This design was run with modified .lib files in place of the original ASAP7 PDK's. Gate delays, capacitances and power were changed (see the excerpt below), so these are not the results of the original ASAP7. The PDK's .lef, .gds and wire RC files are unchanged.

### src/rtl/conv33_window_collector.sv
// Keeps 3x3 sums whose window lies fully inside the image and queues them on a valid/ready FIFO.
// Optional sticky drop flag `ovf` is built when CONV33_WC_OVF_EN is defined.
module conv33_window_collector #(
    parameter int unsigned WIDTH      = 16,
    parameter int unsigned IMG_W      = 64,
    parameter int unsigned IMG_H      = 64,
    parameter int unsigned FIFO_DEPTH = 4
) (
    input  logic             clk,
    input  logic             reset,
    input  logic             in_valid,
    input  logic [WIDTH-1:0] in_data,
    output logic             out_valid,
    input  logic             out_ready,
    output logic [WIDTH-1:0] out_data,
    output logic             out_last,
    output logic             frame_done
`ifdef CONV33_WC_OVF_EN
   ,output logic             ovf
`endif
);

    localparam int unsigned COL_W = $clog2(IMG_W);
    localparam int unsigned ROW_W = $clog2(IMG_H);
    localparam int unsigned AW    = $clog2(FIFO_DEPTH);
    localparam int unsigned PW    = AW + 1;

    typedef struct packed {
        logic [WIDTH-1:0] data;
        logic             last;
    } entry_t;

    logic [COL_W-1:0] r_col;
    logic [ROW_W-1:0] r_row;
    logic [PW-1:0]    r_wr_ptr;
    logic [PW-1:0]    r_rd_ptr;
    logic             r_out_valid;
    logic             r_frame_done;
    entry_t           r_mem [FIFO_DEPTH];

    logic             w_col_end;
    logic             w_row_end;
    logic             w_last_px;
    logic             w_win;
    logic             w_full;
    logic             w_pop;
    logic             w_push;
    logic             w_drop;
    logic [PW-1:0]    w_wr_nxt;
    logic [PW-1:0]    w_rd_nxt;

    assign w_col_end = (r_col == COL_W'(IMG_W - 1));
    assign w_row_end = (r_row == ROW_W'(IMG_H - 1));
    assign w_last_px = w_col_end && w_row_end;
    assign w_win     = in_valid && (r_row >= ROW_W'(2)) && (r_col >= COL_W'(2));

    // Extra pointer MSB distinguishes full from empty when the indices match.
    assign w_full    = (r_wr_ptr[AW] != r_rd_ptr[AW]) && (r_wr_ptr[AW-1:0] == r_rd_ptr[AW-1:0]);
    assign w_pop     = r_out_valid && out_ready;
    assign w_push    = w_win && (!w_full || w_pop);
    assign w_drop    = w_win && w_full && !w_pop;
    assign w_wr_nxt  = r_wr_ptr + PW'(w_push);
    assign w_rd_nxt  = r_rd_ptr + PW'(w_pop);

    // Raster position of the next accepted pixel.
    always_ff @(posedge clk or negedge reset) begin
        if (!reset) begin
            r_col <= '0;
            r_row <= '0;
        end else if (in_valid) begin
            if (w_col_end) begin
                r_col <= '0;
                r_row <= w_row_end ? '0 : r_row + ROW_W'(1);
            end else begin
                r_col <= r_col + COL_W'(1);
            end
        end
    end

    always_ff @(posedge clk or negedge reset) begin
        if (!reset) begin
            r_wr_ptr     <= '0;
            r_rd_ptr     <= '0;
            r_out_valid  <= 1'b0;
            r_frame_done <= 1'b0;
        end else begin
            r_wr_ptr     <= w_wr_nxt;
            r_rd_ptr     <= w_rd_nxt;
            r_out_valid  <= (w_wr_nxt != w_rd_nxt);
            r_frame_done <= in_valid && w_last_px;
        end
    end

    // Storage is cleared so the head reads as zero out of reset.
    always_ff @(posedge clk or negedge reset) begin
        if (!reset) begin
            for (int i = 0; i < int'(FIFO_DEPTH); i++) begin
                r_mem[i] <= '0;
            end
        end else if (w_push) begin
            r_mem[r_wr_ptr[AW-1:0]] <= '{data: in_data, last: w_last_px};
        end
    end

    assign out_valid  = r_out_valid;
    assign out_data   = r_mem[r_rd_ptr[AW-1:0]].data;
    assign out_last   = r_mem[r_rd_ptr[AW-1:0]].last;
    assign frame_done = r_frame_done;

`ifdef CONV33_WC_OVF_EN
    logic r_ovf;

    // Sticky until reset; frame wrap leaves it alone.
    always_ff @(posedge clk or negedge reset) begin
        if (!reset) begin
            r_ovf <= 1'b0;
        end else if (w_drop) begin
            r_ovf <= 1'b1;
        end
    end

    assign ovf = r_ovf;
`else
    logic w_drop_unused;
    assign w_drop_unused = w_drop;
`endif

endmodule

### config.mk
export PLATFORM = asap7
export DESIGN_NAME = conv33_window_collector
export DESIGN_NICKNAME = d
export VERILOG_FILES = /design/src/rtl/conv33_window_collector.sv
export SDC_FILE = /design/constraint.sdc
export NUM_CORES = 1
export LEC_CHECK = 0
export BC_NLDM_LIB_FILES = /design/modified/asap7sc7p5t_AO_RVT_FF_nldm_211120.lib /design/modified/asap7sc7p5t_INVBUF_RVT_FF_nldm_220122.lib /design/modified/asap7sc7p5t_OA_RVT_FF_nldm_211120.lib /design/modified/asap7sc7p5t_SIMPLE_RVT_FF_nldm_211120.lib /design/modified/asap7sc7p5t_SEQ_RVT_FF_nldm_220123.lib
export BUFFER_PORTS_ARGS = -buffer_cell BUFx2_ASAP7_75t_R
export CAP_MARGIN = 20
export CORE_MARGIN = 1.5
export CORE_UTILIZATION = 45
export CORNER = BC
export DETAILED_ROUTE_END_ITERATION = 10
export GPL_ROUTABILITY_DRIVEN = 0
export PLACE_DENSITY = 0.71
export SLEW_MARGIN = 20
export SYNTH_ARGS = -nofsm -noshare
export SYNTH_HDL_FRONTEND = slang
export SYNTH_SLANG_ARGS = --single-unit
### constraint.sdc
# times in ps, capacitances in fF
create_clock -name clk -period 375 [get_ports clk]
set_clock_uncertainty 5 [all_clocks]
set_input_delay 37.5 -clock clk [delete_from_list [all_inputs] [get_ports clk]]
set_output_delay 37.5 -clock clk [all_outputs]
set_load 0.5 [all_outputs]
### asap7_excerpts/config.mk
# Excerpt of asap7/config.mk
# A value set with ?= is a default, which the design's own settings replace.
export DONT_USE_CELLS          = *x1p*_ASAP7* *xp*_ASAP7*
export DONT_USE_CELLS          += SDF* ICG*
export IO_PLACER_H             ?= M4
export IO_PLACER_V             ?= M5
export PLACE_DENSITY ?= 0.60
export MIN_ROUTING_LAYER       ?= M2
export MIN_CLK_ROUTING_LAYER   ?= M4
export MAX_ROUTING_LAYER       ?= M7
### asap7_excerpts/tech.lef
# Excerpt of asap7/lef/asap7_tech_1x_201209.lef
LAYER M1
  TYPE ROUTING ;
  DIRECTION VERTICAL ;
  PITCH 0.036 ;
  WIDTH 0.018 ;
END M1
LAYER M2
  TYPE ROUTING ;
  DIRECTION HORIZONTAL ;
  WIDTH 0.018 ;
  PITCH 0.045 0.036 ;
END M2
LAYER M3
  TYPE ROUTING ;
  DIRECTION VERTICAL ;
  PITCH 0.036 ;
  WIDTH 0.018 ;
END M3
LAYER M4
  TYPE ROUTING ;
  DIRECTION HORIZONTAL ;
  PITCH 0.048 ;
  WIDTH 0.024 ;
END M4
LAYER M5
  TYPE ROUTING ;
  DIRECTION VERTICAL ;
  PITCH 0.048 ;
  WIDTH 0.024 ;
END M5
LAYER M6
  TYPE ROUTING ;
  DIRECTION HORIZONTAL ;
  PITCH 0.064 ;
  WIDTH 0.032 ;
END M6
LAYER M7
  TYPE ROUTING ;
  DIRECTION VERTICAL ;
  PITCH 0.064 ;
  WIDTH 0.032 ;
  TYPE ROUTING ;
  DIRECTION VERTICAL ;
END M7
# Excerpt of asap7/lef/asap7sc7p5t_28_R_1x_220121a.lef
SITE asap7sc7p5t
  CLASS CORE ;
  SIZE 0.054 BY 0.270 ;
END asap7sc7p5t
### asap7_excerpts/setRC.tcl
# Excerpt of asap7/setRC.tcl
# kohm/um and fF/um, for estimates until the routed wires are extracted.
set_layer_rc -layer M2 -resistance 4.62311E-02 -capacitance 1.84542E-01
set_layer_rc -layer M3 -resistance 3.63251E-02 -capacitance 1.53955E-01
set_layer_rc -layer M4 -resistance 2.03083E-02 -capacitance 1.89434E-01
set_layer_rc -layer M5 -resistance 1.93005E-02 -capacitance 1.71593E-01
set_layer_rc -layer M6 -resistance 1.18619E-02 -capacitance 1.76146E-01
set_layer_rc -layer M7 -resistance 1.25311E-02 -capacitance 1.47030E-01
set_wire_rc -signal -resistance 3.23151E-02 -capacitance 1.73323E-01
set_wire_rc -clock -resistance 5.13971E-02 -capacitance 1.44549E-01
### asap7_excerpts/modified/cells.lib
/* Modified .lib (not the original ASAP7 values) */
/* An excerpt, not the whole library; the values are the modified ones that the flow read. It holds,
   for a selection of cell families, the type with the most total area after synthesis (run 1). Some
   cells of the worst setup path after layout (run 1) are included. Some of that path's arcs have
   their delay table, with only the index points near the path's slews and loads. Where several
   tables fit an arc's edges, the slowest sets its delay; tables that set no delay on this path are
   left out. Further tables are examples, with their first few index points only. Units and nominal
   conditions, the same in each file, are given once. Everything else is left out. */
/* /design/modified/asap7sc7p5t_AO_RVT_FF_nldm_211120.lib (modified) */
library (asap7sc7p5t_AO_RVT_FF_nldm_211120) {
  delay_model : table_lookup;
  capacitive_load_unit (1,ff);
  leakage_power_unit : "1pW";
  time_unit : "1ps";
  voltage_unit : "1V";
  input_threshold_pct_fall : 50;
  input_threshold_pct_rise : 50;
  nom_voltage : 0.77;
  output_threshold_pct_fall : 50;
  output_threshold_pct_rise : 50;
  slew_lower_threshold_pct_fall : 10;
  slew_lower_threshold_pct_rise : 10;
  slew_upper_threshold_pct_fall : 90;
  slew_upper_threshold_pct_rise : 90;
  lu_table_template (delay_template_7x7_x1) {
    variable_1 : input_net_transition;
    variable_2 : total_output_net_capacitance;
  }
  power_lut_template (power_template_7x7_x1) {
    variable_1 : input_transition_time;
    variable_2 : total_output_net_capacitance;
  }
  cell (AO21x1_ASAP7_75t_R) {
    area : 0.08748;
    leakage_power () {
      value : 59.871;
    }
    pin (Y) {
      direction : output;
      function : "(A1 * A2) + (B)";
      max_capacitance : 46.08;
      timing () {
        related_pin : "B";
        timing_sense : positive_unate;
        timing_type : combinational;
        when : "(!A1 * A2)";
        cell_rise (delay_template_7x7_x1) {
          index_1 ("10, 20");
          index_2 ("1.44, 2.88");
          values ( \
            "20.6288, 26.4455", \
            "23.8332, 29.7079" \
          );
        }
      }
      internal_power () {
        related_pin : "B";
        when : "(!A1 * !A2)";
        rise_power (power_template_7x7_x1) {
          index_1 ("5, 10, 20");
          index_2 ("0.72, 1.44");
          values ( \
            "0.183108, 0.191722", \
            "0.174316, 0.181404", \
            "0.169168, 0.175593" \
          );
        }
      }
    }
    pin (A1) {
      direction : input;
      capacitance : 0.514607;
    }
    pin (A2) {
      direction : input;
      capacitance : 0.526364;
    }
    pin (B) {
      direction : input;
      capacitance : 0.526604;
    }
  }
}
/* /design/modified/asap7sc7p5t_INVBUF_RVT_FF_nldm_220122.lib (modified) */
library (asap7sc7p5t_INVBUF_RVT_FF_nldm_211120) {
  lu_table_template (delay_template_7x7_x1) {
    variable_1 : input_net_transition;
    variable_2 : total_output_net_capacitance;
  }
  cell (BUFx2_ASAP7_75t_R) {
    area : 0.0729;
    leakage_power () {
      value : 66.9735;
    }
    pin (Y) {
      direction : output;
      function : "A";
      max_capacitance : 92.16;
    }
    pin (A) {
      direction : input;
      capacitance : 0.669369;
    }
  }
  cell (BUFx3_ASAP7_75t_R) {
    area : 0.08748;
    pin (Y) {
      direction : output;
      function : "A";
      max_capacitance : 92.16;
      timing () {
        related_pin : "A";
        timing_sense : positive_unate;
        timing_type : combinational;
        cell_fall (delay_template_7x7_x1) {
          index_1 ("5, 10, 20, 40, 80");
          index_2 ("1.44, 2.88, 5.76, 11.52, 23.04");
          values ( \
            "18.1412, 20.5407, 24.5881, 31.7367, 45.2602", \
            "20.5459, 22.9472, 26.9845, 34.1359, 47.6799", \
            "25.1415, 27.5371, 31.582, 38.7525, 52.2856", \
            "31.9708, 34.5583, 38.7826, 46.0942, 59.6915", \
            "41.5975, 44.3998, 48.8646, 56.3476, 70.0495" \
          );
        }
      }
    }
    pin (A) {
      direction : input;
      capacitance : 0.804475;
    }
  }
  cell (INVx1_ASAP7_75t_R) {
    area : 0.04374;
    leakage_power () {
      value : 22.8313;
    }
    pin (Y) {
      direction : output;
      function : "!A";
      max_capacitance : 46.08;
      timing () {
        related_pin : "A";
        timing_sense : negative_unate;
        timing_type : combinational;
        cell_rise (delay_template_7x7_x1) {
          index_1 ("5, 10");
          index_2 ("0.72, 1.44, 2.88");
          values ( \
            "7.82505, 10.8004, 16.6267", \
            "10.0519, 13.3341, 19.1341" \
          );
        }
      }
    }
    pin (A) {
      direction : input;
      capacitance : 0.717902;
    }
  }
}
/* /design/modified/asap7sc7p5t_OA_RVT_FF_nldm_211120.lib (modified) */
library (asap7sc7p5t_OA_RVT_FF_nldm_211120) {
  lu_table_template (delay_template_7x7_x1) {
    variable_1 : input_net_transition;
    variable_2 : total_output_net_capacitance;
  }
  cell (OA21x2_ASAP7_75t_R) {
    area : 0.10206;
    leakage_power () {
      value : 65.1162;
    }
    pin (Y) {
      direction : output;
      function : "(A1 * B) + (A2 * B)";
      max_capacitance : 92.16;
    }
    pin (A1) {
      direction : input;
      capacitance : 0.537971;
    }
    pin (A2) {
      direction : input;
      capacitance : 0.564186;
    }
    pin (B) {
      direction : input;
      capacitance : 0.553599;
    }
  }
  cell (OAI21x1_ASAP7_75t_R) {
    area : 0.11664;
    pin (Y) {
      direction : output;
      function : "(!A1 * !A2) + (!B)";
      max_capacitance : 46.08;
      timing () {
        related_pin : "A2";
        timing_sense : negative_unate;
        timing_type : combinational;
        cell_fall (delay_template_7x7_x1) {
          index_1 ("20, 40, 80");
          index_2 ("2.88, 5.76, 11.52");
          values ( \
            "19.6482, 28.4579, 45.3232", \
            "23.7827, 33.5555, 51.3821", \
            "29.3368, 41.2583, 61.5582" \
          );
        }
      }
    }
    pin (A1) {
      direction : input;
      capacitance : 1.07811;
    }
    pin (A2) {
      direction : input;
      capacitance : 0.93866;
    }
    pin (B) {
      direction : input;
      capacitance : 1.19963;
    }
  }
}
/* /design/modified/asap7sc7p5t_SIMPLE_RVT_FF_nldm_211120.lib (modified) */
library (asap7sc7p5t_SIMPLE_RVT_FF_nldm_250407) {
  lu_table_template (delay_template_7x7) {
    variable_1 : input_net_transition;
    variable_2 : total_output_net_capacitance;
  }
  power_lut_template (power_template_7x7) {
    variable_1 : input_transition_time;
    variable_2 : total_output_net_capacitance;
  }
  cell (AND2x2_ASAP7_75t_R) {
    area : 0.08748;
    cell_leakage_power : 55.7476;
    leakage_power () {
      value : 55.7476;
    }
    pin (Y) {
      direction : output;
      function : "(A * B)";
      max_capacitance : 92.16;
      timing () {
        related_pin : "A";
        timing_sense : positive_unate;
        timing_type : combinational;
        cell_rise (delay_template_7x7) {
          index_1 ("5, 10, 20");
          index_2 ("1.44, 2.88, 5.76");
          values ( \
            "17.0054, 19.9172, 24.9401", \
            "18.1404, 21.0495, 26.0658", \
            "20.1661, 23.0906, 28.1218" \
          );
        }
      }
    }
    pin (A) {
      direction : input;
      capacitance : 0.492008;
    }
    pin (B) {
      direction : input;
      capacitance : 0.502;
    }
  }
  cell (NAND2x1_ASAP7_75t_R) {
    area : 0.08748;
    cell_leakage_power : 72.2926;
    leakage_power () {
      value : 72.2926;
    }
    pin (Y) {
      direction : output;
      function : "(!A) + (!B)";
      max_capacitance : 46.08;
      timing () {
        related_pin : "B";
        timing_sense : negative_unate;
        timing_type : combinational;
        cell_rise (delay_template_7x7) {
          index_1 ("20, 40, 80, 160");
          index_2 ("0.72, 1.44");
          values ( \
            "9.54389, 12.198", \
            "12.6632, 16.1405", \
            "17.3371, 21.9157", \
            "24.5601, 30.4508" \
          );
        }
      }
      internal_power () {
        related_pin : "B";
        rise_power (power_template_7x7) {
          index_1 ("5, 10");
          index_2 ("0.72, 1.44, 2.88");
          values ( \
            "0.463596, 0.50686, 0.546446", \
            "0.422827, 0.460363, 0.504023" \
          );
        }
      }
    }
    pin (A) {
      direction : input;
      capacitance : 1.17609;
    }
    pin (B) {
      direction : input;
      capacitance : 1.1778;
    }
  }
  cell (NOR2x1_ASAP7_75t_R) {
    area : 0.08748;
    cell_leakage_power : 48.1665;
    leakage_power () {
      value : 48.1665;
    }
    pin (Y) {
      direction : output;
      function : "(!A * !B)";
      max_capacitance : 46.08;
      timing () {
        related_pin : "A";
        timing_sense : negative_unate;
        timing_type : combinational;
        cell_rise (delay_template_7x7) {
          index_1 ("5, 10");
          index_2 ("0.72, 1.44");
          values ( \
            "10.5712, 13.5144", \
            "12.47, 15.5072" \
          );
        }
      }
    }
    pin (A) {
      direction : input;
      capacitance : 0.871552;
    }
    pin (B) {
      direction : input;
      capacitance : 0.883352;
    }
  }
  cell (OR2x2_ASAP7_75t_R) {
    area : 0.08748;
    cell_leakage_power : 55.5355;
    leakage_power () {
      value : 55.5355;
    }
    pin (Y) {
      direction : output;
      function : "(A) + (B)";
      max_capacitance : 92.16;
    }
    pin (A) {
      direction : input;
      capacitance : 0.700425;
    }
    pin (B) {
      direction : input;
      capacitance : 0.697891;
    }
  }
  cell (OR3x1_ASAP7_75t_R) {
    area : 0.08748;
    pin (Y) {
      direction : output;
      function : "(A) + (B) + (C)";
      max_capacitance : 46.08;
      timing () {
        related_pin : "C";
        timing_sense : positive_unate;
        timing_type : combinational;
        cell_fall (delay_template_7x7) {
          index_1 ("20, 40, 80, 160");
          index_2 ("0.72, 1.44, 2.88");
          values ( \
            "26.3555, 29.3696, 34.3966", \
            "29.3658, 32.4794, 37.6516", \
            "34.0652, 37.3061, 42.6306", \
            "41.9534, 45.4304, 51.016" \
          );
        }
      }
    }
    pin (A) {
      direction : input;
      capacitance : 0.797508;
    }
    pin (B) {
      direction : input;
      capacitance : 0.748088;
    }
    pin (C) {
      direction : input;
      capacitance : 0.788447;
    }
  }
  cell (TIEHIx1_ASAP7_75t_R) {
    area : 0.04374;
    cell_leakage_power : 0.691877;
    leakage_power () {
      value : 0.691877;
    }
    pin (H) {
      direction : output;
      function : "1";
    }
  }
  cell (XOR2x2_ASAP7_75t_R) {
    area : 0.16038;
    cell_leakage_power : 135.639;
    leakage_power () {
      value : 135.639;
    }
    pin (Y) {
      direction : output;
      function : "(A * !B) + (!A * B)";
      max_capacitance : 92.16;
      timing () {
        related_pin : "A";
        timing_sense : non_unate;
        timing_type : combinational;
        cell_rise (delay_template_7x7) {
          index_1 ("5, 10, 20");
          index_2 ("1.44, 2.88");
          values ( \
            "30.7469, 34.188", \
            "32.7, 36.1466", \
            "36.0967, 39.5461" \
          );
        }
      }
    }
    pin (A) {
      direction : input;
      capacitance : 1.09541;
    }
    pin (B) {
      direction : input;
      capacitance : 1.18991;
    }
  }
}
/* /design/modified/asap7sc7p5t_SEQ_RVT_FF_nldm_220123.lib (modified) */
library (asap7sc7p5t_SEQ_RVT_FF_nldm_220123) {
  lu_table_template (delay_template_7x7) {
    variable_1 : input_net_transition;
    variable_2 : total_output_net_capacitance;
  }
  power_lut_template (passive_power_template_7x1) {
    variable_1 : input_transition_time;
  }
  cell (DFFASRHQNx1_ASAP7_75t_R) {
    area : 0.37908;
    leakage_power () {
      value : 131.563;
    }
    pin (QN) {
      direction : output;
      function : "IQN";
      max_capacitance : 46.08;
      timing () {
        related_pin : "CLK";
        timing_sense : non_unate;
        timing_type : rising_edge;
        cell_fall (delay_template_7x7) {
          index_1 ("20, 40, 80");
          index_2 ("2.88, 5.76");
          values ( \
            "74.6047, 88.6658", \
            "80.6456, 94.7181", \
            "88.6928, 102.759" \
          );
        }
      }
    }
    pin (CLK) {
      direction : input;
      capacitance : 0.452837;
      internal_power () {
        when : "(!D * !RESETN * !SETN * !QN)";
        rise_power (passive_power_template_7x1) {
          index_1 ("5, 10, 20");
          values ( \
            "0.62886, 0.619761, 0.610947" \
          );
        }
      }
    }
    pin (D) {
      direction : input;
      capacitance : 0.561086;
    }
    pin (RESETN) {
      direction : input;
      capacitance : 0.722618;
    }
    pin (SETN) {
      direction : input;
      capacitance : 1.04801;
    }
    ff (IQN,IQNN) {
      clear : "!SETN";
      clocked_on : "CLK";
      next_state : "!D";
      preset : "!RESETN";
    }
  }
}
# results with the modified .lib
==> The excerpt's cells in the synthesized netlist (run 1) <==
{ "synth_cell_usage": {"columns": ["cell_type", "count", "area_um2"], "rows": [
  ["DFFASRHQNx1", 88, 33.359],
  ["NAND2x1", 56, 4.899],
  ["AO21x1", 52, 4.549],
  ["OA21x2", 37, 3.776],
  ["OAI21x1", 21, 2.449],
  ["AND2x2", 21, 1.837],
  ["XOR2x2", 11, 1.764],
  ["NOR2x1", 20, 1.750],
  ["OR2x2", 19, 1.662],
  ["BUFx2", 20, 1.458],
  ["INVx1", 26, 1.137],
  ["OR3x1", 8, 0.700],
  ["BUFx3", 4, 0.350],
  ["TIEHIx1", 1, 0.044],
  ["other types (12)", 40, 5.118],
  ["all cells", 424, 64.852]
]} }

==> Worst setup path after layout (run 1), arc by arc <==
With extracted wires. A load is pins plus wire; the timer also models wire resistance, so a delay can differ from the table's value at that load.
{ "layout_launch": {"path_kind": "register to register", "launch_clock_arrival_ps": 73.9} }
{ "layout_arcs": {"columns": ["cell_type", "pins", "edges", "input_wire_delay_ps", "input_slew_ps", "output_load_fF", "cell_delay_ps", "t_out_ps"], "rows": [
  ["DFFASRHQNx1", "CLK -> QN", "rise -> fall", 0.0, 25.4, 4.12, 82.1, 156.1],
  ["BUFx3", "A -> Y", "fall -> fall", 0.3, 49.9, 0.92, 33.4, 189.7],
  ["BUFx3", "A -> Y", "fall -> fall", 0.1, 9.9, 1.30, 20.2, 210.0],
  ["XOR2x2", "A -> Y", "fall -> rise", 0.1, 8.3, 2.06, 33.4, 243.6],
  ["AO21x1", "B -> Y", "rise -> rise", 0.2, 15.1, 2.32, 25.7, 269.5],
  ["OAI21x1", "A2 -> Y", "rise -> fall", 0.3, 26.3, 3.88, 23.9, 293.7],
  ["OR3x1", "C -> Y", "fall -> fall", 0.6, 54.3, 1.90, 35.8, 330.1],
  ["BUFx3", "A -> Y", "fall -> fall", 0.1, 18.5, 17.20, 39.9, 370.2],
  ["NAND2x1", "B -> Y", "fall -> rise", 9.8, 59.9, 0.71, 14.9, 394.9],
  ["OA21x2", "B -> Y", "rise -> rise", 0.1, 16.2, 0.66, 24.8, 419.8]
]} }
{ "layout_path_end": {"arrival_time_ps": 419.8, "t_required_ps": 427.3, "slack_ps": 7.5} }

# results with the modified .lib
==> impl_results.md, run 1 <==
- Status: complete, no violations
- Layout Nets: 609
- Post-Place Worst Slack: 17.5 ps
- Antenna Cells: 0
- Sequential-to-total area share from yosys stat: 51.4%
- Slew headroom: 51.8%
- Cell internal pwr: 0.00204 W
- DPL Wire Length: 790 um
- Global-route wire length before repair: 2050 um
- CP dominant cell by count: BUFx3
- Ys async rst share: 100%
- Yosys top cell area share: 51.4%
- Clk pin slew, worst setup/hold paths: 28 ps
- R2R Path End: r_mem[60]
- CTS tree: built
- Kind of critical path: reg2reg
- R2R setup slack: 7 ps
- Chip Width: 15.0 um
- Die area: 225 um2
- Finish-stage setup viols: 0
- NetSw: 0.000667 W
- Worst-Skew Late Latency: 75 ps
- Total routed wirelength: 1250 um
- Post-synthesis cell count: 424
- Die Ht: 15.0 um
- Yosys Warn Count: 1
- CP max FO: 16
- Clock Power Share: 7.6%
- Synth-to-Final Area Change: 20.5%
- I/O Buffers: 38
- Initial Util: 45.5%
- Total global-route track usage: 6.97%
- Clock sinks: 88
- Yosys reg bits: 88
- Mapped Area: 64.9 um2
- Ports: 39
- Top cells by area, synth: DFFASRHQNx1 51%, NAND2x1 7.6%, AO21x1 7.0%, OA21x2 5.8%, OAI21x1 3.8%
- GRT Max-Usage Layer: M2
- Area after DPL: 73.1 um2
- Grt ovf: 0
- Hold Path Depth: 4
- Vias: 4343
- Comb power frac: 46.1%
- Share of layout cells above drive strength 1: 38.0%
- Setup crit start kind: flip-flop
- CP endpoint kind: flip-flop
- Most frequent cells in the layout: 88 x DFFASRHQNx1, 88 x TIEHIx1, 77 x BUFx2
- M3 usage: 14.1%
- H-tree depth: 3
- CORE AREA: 142 um2
- M4 Use GR: 1.66%
- Router iterations before antenna repair: 3
- R2R cell count: 9
- Fin. max-slew vios: 0
- LEAKAGE: 27.9 nW
- Worst path cell trace: BUFx3 > BUFx3 > XOR2x2 > AO21x1 > OAI21x1 > OR3x1 > BUFx3 > NAND2x1 > OA21x2
- Final hold vios: 0
- CTS Buf Count: 9
- Largest net degree at the start of global routing: 55
- Power per Cell Area: 34600 nW/um2
- Detail Route Antenna Nets: 0
- Peak VDD IR: 6.57 mV
- Worst r2r src: r_rd_ptr[0]
- Worst-Margin Slew: 154 ps
- Sequential power share: 46.3%
- Slowest CP cell: DFFASRHQNx1
- Largest area contributor in the netlist: DFFASRHQNx1
- Fin Hold WS: 6.33 ps
- WP data required: 427 ps
- Avg WL per Cell: 1.83 um
- DR DRC count: 0
- Post-synth top flop: DFFASRHQNx1
- Clock Tree Root: BUFx4
- Iter 0 DRT Violations: 109
- Vias/cell: 6.37
- Final setup margin: 7.48 ps
- Hold EP: r_mem[7]
- Max-Cap Viols: 0
- Max clock buf depth: 2
- FP Rows: 44
- Crit path time final: 368 ps
- Final worst-path cycle share: 98.0%
- Cell variety after synth: 26
- Maximum operating frequency: 2720 MHz
- Mean post-synth cell area: 0.153 um2
- Design area: 78.1 um2
- RSZ-0062 raised after global routing: yes
- Biggest cell delay along the critical path: 82 ps
- Hold Crit Class: in2reg
- Worst hold path startpoint: in_data[6]
- M2 Use GR: 16.1%
- Switching share of total power: 24.7%
- Number of global-route vias before repair: 4150
- Arrival time at the worst endpoint: 420 ps
-- cell usage after synthesis, types with 2 or more instances --
| cell type | count |
|---|---|
| XOR2x2 | 11 |
| XNOR2x2 | 8 |
| OA21x2 | 37 |
| OR4x1 | 3 |
| OA211x2 | 19 |
| OR2x2 | 19 |
| AND3x1 | 2 |
| AO21x1 | 52 |
| DFFASRHQNx1 | 88 |
| NOR2x1 | 20 |
| AND2x2 | 21 |
| OAI21x1 | 21 |
| OR3x1 | 8 |
| BUFx2 | 20 |
| BUFx3 | 4 |
| INVx1 | 26 |
| NAND2x1 | 56 |
-- power groups by stage --
| stage | clock network (W) | logic [W] | registers [W] |
|---|---|---|---|
| 6_report | 0.000206 | 0.00125 | 0.00125 |
| 4_1_cts | 0.000209 | 0.00124 | 0.00125 |
| 5_1_grt | 0.000220 | 0.00130 | 0.00126 |
| 3_3_place_gp | 0 | 0.00121 | 0.00127 |
| 2_1_floorplan | 0 | 0.00105 | 0.00126 |
| 3_5_place_dp | 0 | 0.00121 | 0.00128 |
-- metal layers --
layer  routed length, um  vias to the layer above  share of wire (%)
M4                    96                       29                7.7
M5                    30                        0                2.4
M2                   501                     2465                 40
M3                   618                      216                 50
M7                     0                        -                  0
M1                     -                     1633                  -
M6                     0                        0                  0
-- kinds of logic after synthesis --
group                     synth area share [%]
AOI/OAI and AO/OA                         20.3
DFF                                       51.4
and+or+nand+nor                           18.2
xor gates and xnor gates                  5.24
other                                   0.0674
buffers and inverters                     4.77
-- stage by stage --
step | instances | TNS, ps | util [%] | total power, W
after global placement | 623 | 0 | 51.3 | 0.00248
final | 682 | 0 | 54.9 | 0.00270
after detailed placement | 623 | 0 | 51.3 | 0.00249
after global routing | 682 | -7.01 | 54.9 | 0.00278
after CTS | 679 | 0 | 54.6 | 0.00270
after floorplan | 511 | 0 | - | 0.00231
-- state kept, by name (all words and copies together) (netlist names) --
name        count
frame_done      1
out_valid       1
r_col           6
r_mem          68
r_rd_ptr        3
r_row           6
r_wr_ptr        3
-- layout make-up --
type	instances	area [um2]
Fill cell	727	64.3
Timing Repair Buffer	92	7.33
Tie cell	88	3.85
Tap cell	88	2.57
Multi-Input combinational cell	284	28.4
Sequential cell	88	33.4
Clock inverter	5	0.335
Inverter	26	1.17
Clock buffer	11	1.15
-- worst max path at each step --
stage	startpoint	to	slack [ps]	cells past startpoint
after floorplan	r_col[2]	r_mem[42]	16	8
after global placement	r_rd_ptr[1]	out_data[1]	21	4
after detailed placement	r_rd_ptr[1]	out_data[1]	18	4
after CTS	r_rd_ptr[0]	out_data[6]	1	4
after global routing	r_rd_ptr[0]	r_mem[66]	-2	9
final	r_rd_ptr[0]	r_mem[60]	7	9
-- repair_timing --
| action | CTS | global route |
|---|---|---|
| endpoints found under the hold margin | 101 | 2 |
| hold buffers | 38 | 1 |
| setup buffers | 2 | 2 |
| gates resized for setup | 10 | 2 |
| endpoints found under the setup margin | 17 | 16 |
-- worst max-delay path, delay by kind of cell, from the launching register on --
family                    cells  cell delay, ps
xor gates and xnor gates      1              33
and+or+nand+nor               2              51
DFF                           1              82
AOI/OAI and AO/OA             3              74
buffers and inverters         3              94
Note: power is estimated with default switching activity, not from simulation.
==> run 2, diff against run 1 <==
Settings changed: CAP_MARGIN 20 to 5, REMOVE_ABC_BUFFERS set to 1.
# results with the modified .lib
==> run 2 against run 1 <==
Compared with the run above:
- the run now ends with negative setup slack unresolved
- final cell count decreased by 1.0%
- design area fell by 1.2%
- via count is 0.74% higher
- count of clock-buffer cells in the layout increased by 1
- critical path type is now reg2out
- critical endpoint is now out_data[6]
==> impl_results.md, run 2 (synthesis gave the netlist of run 1 again) <==
- Status: complete, but fails checks
- Failing checks: negative setup slack
- Die area: 225 um2
- FP Rows: 44
- Setup crit start kind: flip-flop
- Power per Cell Area: 34500 nW/um2
- Layout Nets: 602
- Hold Path Depth: 3
- Placed cells: 623
- Slew headroom: 51.8%
- Total routed wirelength: 1200 um
- Chip Width: 15.0 um
- Worst hold path startpoint: in_data[6]
- Hold EP: r_mem[58]
- CORE AREA: 142 um2
- Design area: 77.2 um2
- Final worst-path cycle share: 100%
- Worst-Margin Slew: 154 ps
- CTS Buf Count: 9
- Setup tns final: -1.71 ps
- Largest Register: r_mem
- Final setup margin: -0.763 ps
- Hold Crit Class: in2reg
- Post-CTS Setup Bufs: 0
- Grt ovf: 0
- Worst-Skew Late Latency: 75 ps
- Kind of critical path: reg2out
- Fin. max-slew vios: 0
- Finish-stage setup viols: 3
- Avg WL per Cell: 1.78 um
- Clock sinks: 88
- R2R Path End: r_mem[43]
- I/O Buffers: 38
- CP max FO: 30
- H-tree depth: 3
- Number of global-route vias before repair: 4221
- Die Ht: 15.0 um
- Maximum operating frequency: 2660 MHz
- Non-filler instance count after layout: 675
- Arrival time at the worst endpoint: 333 ps
- LEAKAGE: 27.2 nW
- Global-route wire length before repair: 1980 um
- Largest register FFs: 68
- Detail Route Antenna Nets: 0
- Initial Util: 45.5%
- WP data required: 333 ps
- DR DRC count: 0
- Largest net degree at the start of global routing: 89
- Crit path time final: 376 ps
- Worst r2r src: r_col[1]
- Antenna Cells: 0
- Final hold vios: 0
- Iter 0 DRT Violations: 90
- Max-Cap Viols: 0
- Clk pin slew, worst setup/hold paths: 27 ps
- Max clock buf depth: 2
- Most frequent cells in the layout: 88 x DFFASRHQNx1, 88 x TIEHIx1, 77 x BUFx2
- R2R setup slack: 17 ps
- Peak VDD IR: 6.92 mV
- Biggest regs: r_mem x68, r_col x6, r_row x6
- CTS tree: built
- R2R cell count: 6
- Total global-route track usage: 6.71%
- RSZ-0062 raised after global routing: yes
- Router iterations before antenna repair: 3
- Clock Tree Root: BUFx4
- Vias: 4375
- Share of layout cells above drive strength 1: 37.3%
- Area after DPL: 73.1 um2
- Synth-to-Final Area Change: 19.0%
- Vias/cell: 6.48
- Fill cell total of the finished layout: 792
- DPL Wire Length: 764 um
- Ports: 39
- CP endpoint kind: primary output
-- run 2: power by group --
part / leakage (nW) / internal (W) / switching [W]
sequential: 7.21 / 0.00111 / 0.000138
clock: 0.731 / 0.0000823 / 0.000110
combinational: 19.2 / 0.000812 / 0.000408
-- run 2: stage by stage --
step	setup slack [ps]	total power [W]	hold WS, ps	util, %
6_report	-0.763	0.00266	2.67	54.2
5_1_grt	-8.99	0.00274	0.0154	54.2
4_1_cts	0.836	0.00267	0.806	54.1
3_5_place_dp	31.5	0.00249	60.5	51.3
3_3_place_gp	36.3	0.00247	60.5	51.3
2_1_floorplan	-227	0.00231	7.82	-
-- run 2: worst max-delay path: stages (launching register included) --
cell and delay, ps:
DFFASRHQNx1 85, BUFx5 62, OA211x2 53, AO21x1 28, BUFx2 23
-- run 2: layout make-up --
cell class	instances	area, um2	share of cell area, %
clock buffer	12	1.14	1.47
clock inverter	4	0.248	0.321
inverter	26	1.17	1.51
multi-input combinational	284	28.4	36.7
sequential	88	33.4	43.2
tap	88	2.57	3.32
tie	88	3.85	4.99
timing repair buffer	85	6.50	8.42
-- run 2: timing repair --
| action | in CTS | in global routing |
|---|---|---|
| setup endpoints to repair | 17 | 17 |
| endpoints found under the hold margin | 154 | 2 |
| hold buffers | 35 | 1 |
| resized for setup | 4 | 0 |
-- run 2: per-layer routing --
| metal | up-vias | routed length, um | track usage, % |
|---|---|---|---|
| M1 | 1619 | - | - |
| M2 | 2492 | 467 | 14.8 |
| M3 | 230 | 606 | 13.9 |
| M4 | 34 | 93 | 1.80 |
| M5 | 0 | 33 | 2.19 |
| M6 | 0 | 0 | 0 |
| M7 | - | 0 | 0 |
-- run 2: worst max-delay path by stage --
| stage | from | end | depth (start not counted) |
|---|---|---|---|
| finish | r_rd_ptr[0] | out_data[6] | 4 |
| global route | r_rd_ptr[0] | out_data[6] | 4 |
| CTS | r_rd_ptr[0] | out_data[6] | 4 |
| detailed placement | r_col[1] | r_mem[6] | 5 |
| global placement | r_col[1] | r_mem[2] | 5 |
| floorplan | r_rd_ptr[0] | out_valid | 6 |
==> run 3, diff against run 2 <==
Settings changed: CELL_PAD_IN_SITES_DETAIL_PLACEMENT set to 1, CELL_PAD_IN_SITES_GLOBAL_PLACEMENT set to 1, PLACE_DENSITY 0.71 to 0.84.
Clock period 375 ps to 340 ps, I/O delays scaled along.
# results with the modified .lib
==> run 3 against run 2 <==
Compared with the run above:
- the flow still finishes with violations (negative setup slack)
- global-route usage increased by 1.1 points
- routed wire length increased by 22%
- first-iteration DRC count increased by 28%
- clock power increased by 31%
- critical path depth increased by 2
- worst setup slack got worse by 12 ps
- final cell count increased by 4.0%
- die area unchanged
- via count increased by 5.5%
- non-clock buffer count increased by 26
- power increased by 18%
- largest power group is now combinational cells
- highest routed layer unchanged
==> impl_results.md, run 3 (synthesis gave the netlist of run 1 again) <==
- Status: complete, but fails checks
- Failing checks: negative setup slack
- Avg WL per Cell: 2.09 um
- Largest net degree at the start of global routing: 47
- CP Capture Point: out_data[0]
- H-tree depth: 3
- CTS tree: built
- Number of global-route vias before repair: 4471
- Worst-Skew Late Latency: 76 ps
- Multi-input gate area: 28.6 um2
- Router iterations before antenna repair: 4
- Detail Route Antenna Nets: 0
- Global-route wire length before repair: 2270 um
- Design area: 80.8 um2
- Iter 0 DRT Violations: 115
- Setup crit start kind: flip-flop
- Largest register FFs: 68
- Fill cell total of the finished layout: 1009
- CP max FO: 25
- Fin util: 56.7%
- Vias/cell: 6.57
- Synth-to-Final Area Change: 24.6%
- WP data required: 301 ps
- Final hold vios: 0
- Total global-route track usage: 7.82%
- Fin. max-slew vios: 0
- Share of layout cells above drive strength 1: 40.6%
- Worst path depth: 6
- Die area: 225 um2
- Total routed wirelength: 1470 um
- RSZ-0062 raised after global routing: yes
- Maximum operating frequency: 2830 MHz
- CP bufs+invs: 3
- Clk pin slew, worst setup/hold paths: 28 ps
- Power per Cell Area: 38800 nW/um2
- Final setup margin: -12.9 ps
- Worst path cell trace: BUFx3 > BUFx12f > NAND2x1 > OA211x2 > AO21x1 > BUFx3
- Max-Cap Viols: 0
- R2R setup slack: -5 ps
- Arrival time at the worst endpoint: 314 ps
- M3 WL post-DR: 767 um
- Slew headroom: 69.0%
- Area after DPL: 74.0 um2
- Kind of critical path: reg2out
- LEAKAGE: 30.2 nW
- Crit path time final: 353 ps
- Final worst-path cycle share: 104%
- DR DRC count: 0
- M2 WL: 532 um
- Peak VDD IR: 7.43 mV
- CP endpoint kind: primary output
- Post-Place Worst Slack: 16.4 ps
- Worst-Margin Slew: 99.1 ps
- Max clock buf depth: 2
- CORE AREA: 142 um2
- FP Rows: 44
- Hold Crit Class: in2reg
- R2R Path End: r_mem[55]
- Crit-path leading delay family: buffers and inverters
- Clock Tree Root: BUFx4
- Vias: 4614
- CP startpoint: r_rd_ptr[0]
- Worst r2r src: r_rd_ptr[0]
- Biggest cell delay along the critical path: 69 ps
- R2R cell count: 9
- Largest Register: r_mem
- CTS Buf Count: 9
- Die Ht: 15.0 um
- I/O Buffers: 38
- M4 wire length: 126 um
- Initial Util: 45.5%
- Antenna Cells: 0
- CP dominant cell by count: BUFx3
- Grt ovf: 0
- Most frequent cells in the layout: 88 x DFFASRHQNx1, 88 x TIEHIx1, 66 x BUFx2
- Clock sinks: 88
- Ports: 39
- Slowest CP cell: DFFASRHQNx1
- Register Area: 33.4 um2
- Chip Width: 15.0 um
- Finish-stage setup viols: 36
- Biggest regs: r_mem x68, r_col x6, r_row x6
- Layout Nets: 629
- DPL Wire Length: 867 um
## run 3: changes by cell type in the layout (fill, tap and decap cells not counted), sizes merged
cell  delta
AND2     +1
BUF     +29
INV      -3
## run 3: worst min-delay path by stage
stage / from / to / slack, ps / cells after the start
after floorplan: reset / frame_done / 4 / 0
after global placement: reset / r_mem[32] / 37 / 1
after detailed placement: reset / r_mem[32] / 38 / 1
after CTS: in_data[6] / r_mem[7] / 1 / 4
after global routing: in_data[8] / r_mem[9] / 0.2 / 4
final: in_data[8] / r_mem[9] / 3 / 4
## run 3: report_power, final
group | leakage [nW] | switching (W) | internal, W
Clock | 0.972 | 0.000124 | 0.000129
Sequential | 7.21 | 0.000139 | 0.00123
Combinational | 22.0 | 0.000513 | 0.00100
Total | 30.2 | 0.000776 | 0.00236
## run 3: repair_timing
item,CTS,global route
pin swaps,3,4
gates resized for setup,30,12
gates cloned,4,3
endpoints found under the setup margin,17,84
hold buffers,38,1
hold endpoints to repair,84,1
setup buffers,5,3
## run 3: per-layer routing
metal  part of all wire (%)  global-route usage [%]
M2                       36                    17.5
M3                       52                    16.4
M4                      8.6                    1.78
M5                      2.7                    2.39
M6                        0                       0
M7                        0                       0
## run 3: tightest hold or removal path, delay by kind of cell
kind                   cells  cell delay [ps]
and+or+nand+nor            1               17
AOI/OAI and AO/OA          1               18
buffers and inverters      2               36
## run 3: cell type report
| class | count | area share (%) |
|---|---|---|
| tap | 88 | 3.18 |
| timing repair buffer | 111 | 11.9 |
| multi-input combinational | 285 | 35.4 |
| clock inverter | 1 | 0.0903 |
| sequential | 88 | 41.3 |
| tie | 88 | 4.77 |
| clock buffer | 15 | 1.95 |
| inverter | 26 | 1.44 |
## run 3: metrics by stage
step | hold slack, ps | total power, W | setup TNS (ps) | instances
after floorplan | 4.32 | 0.00255 | -16832 | 486
after global placement | 37.4 | 0.00276 | 0 | 632
after detailed placement | 37.8 | 0.00278 | 0 | 632
after CTS | 1.49 | 0.00310 | -316 | 695
after global routing | 0.228 | 0.00322 | -532 | 702
final | 2.53 | 0.00314 | -187 | 702
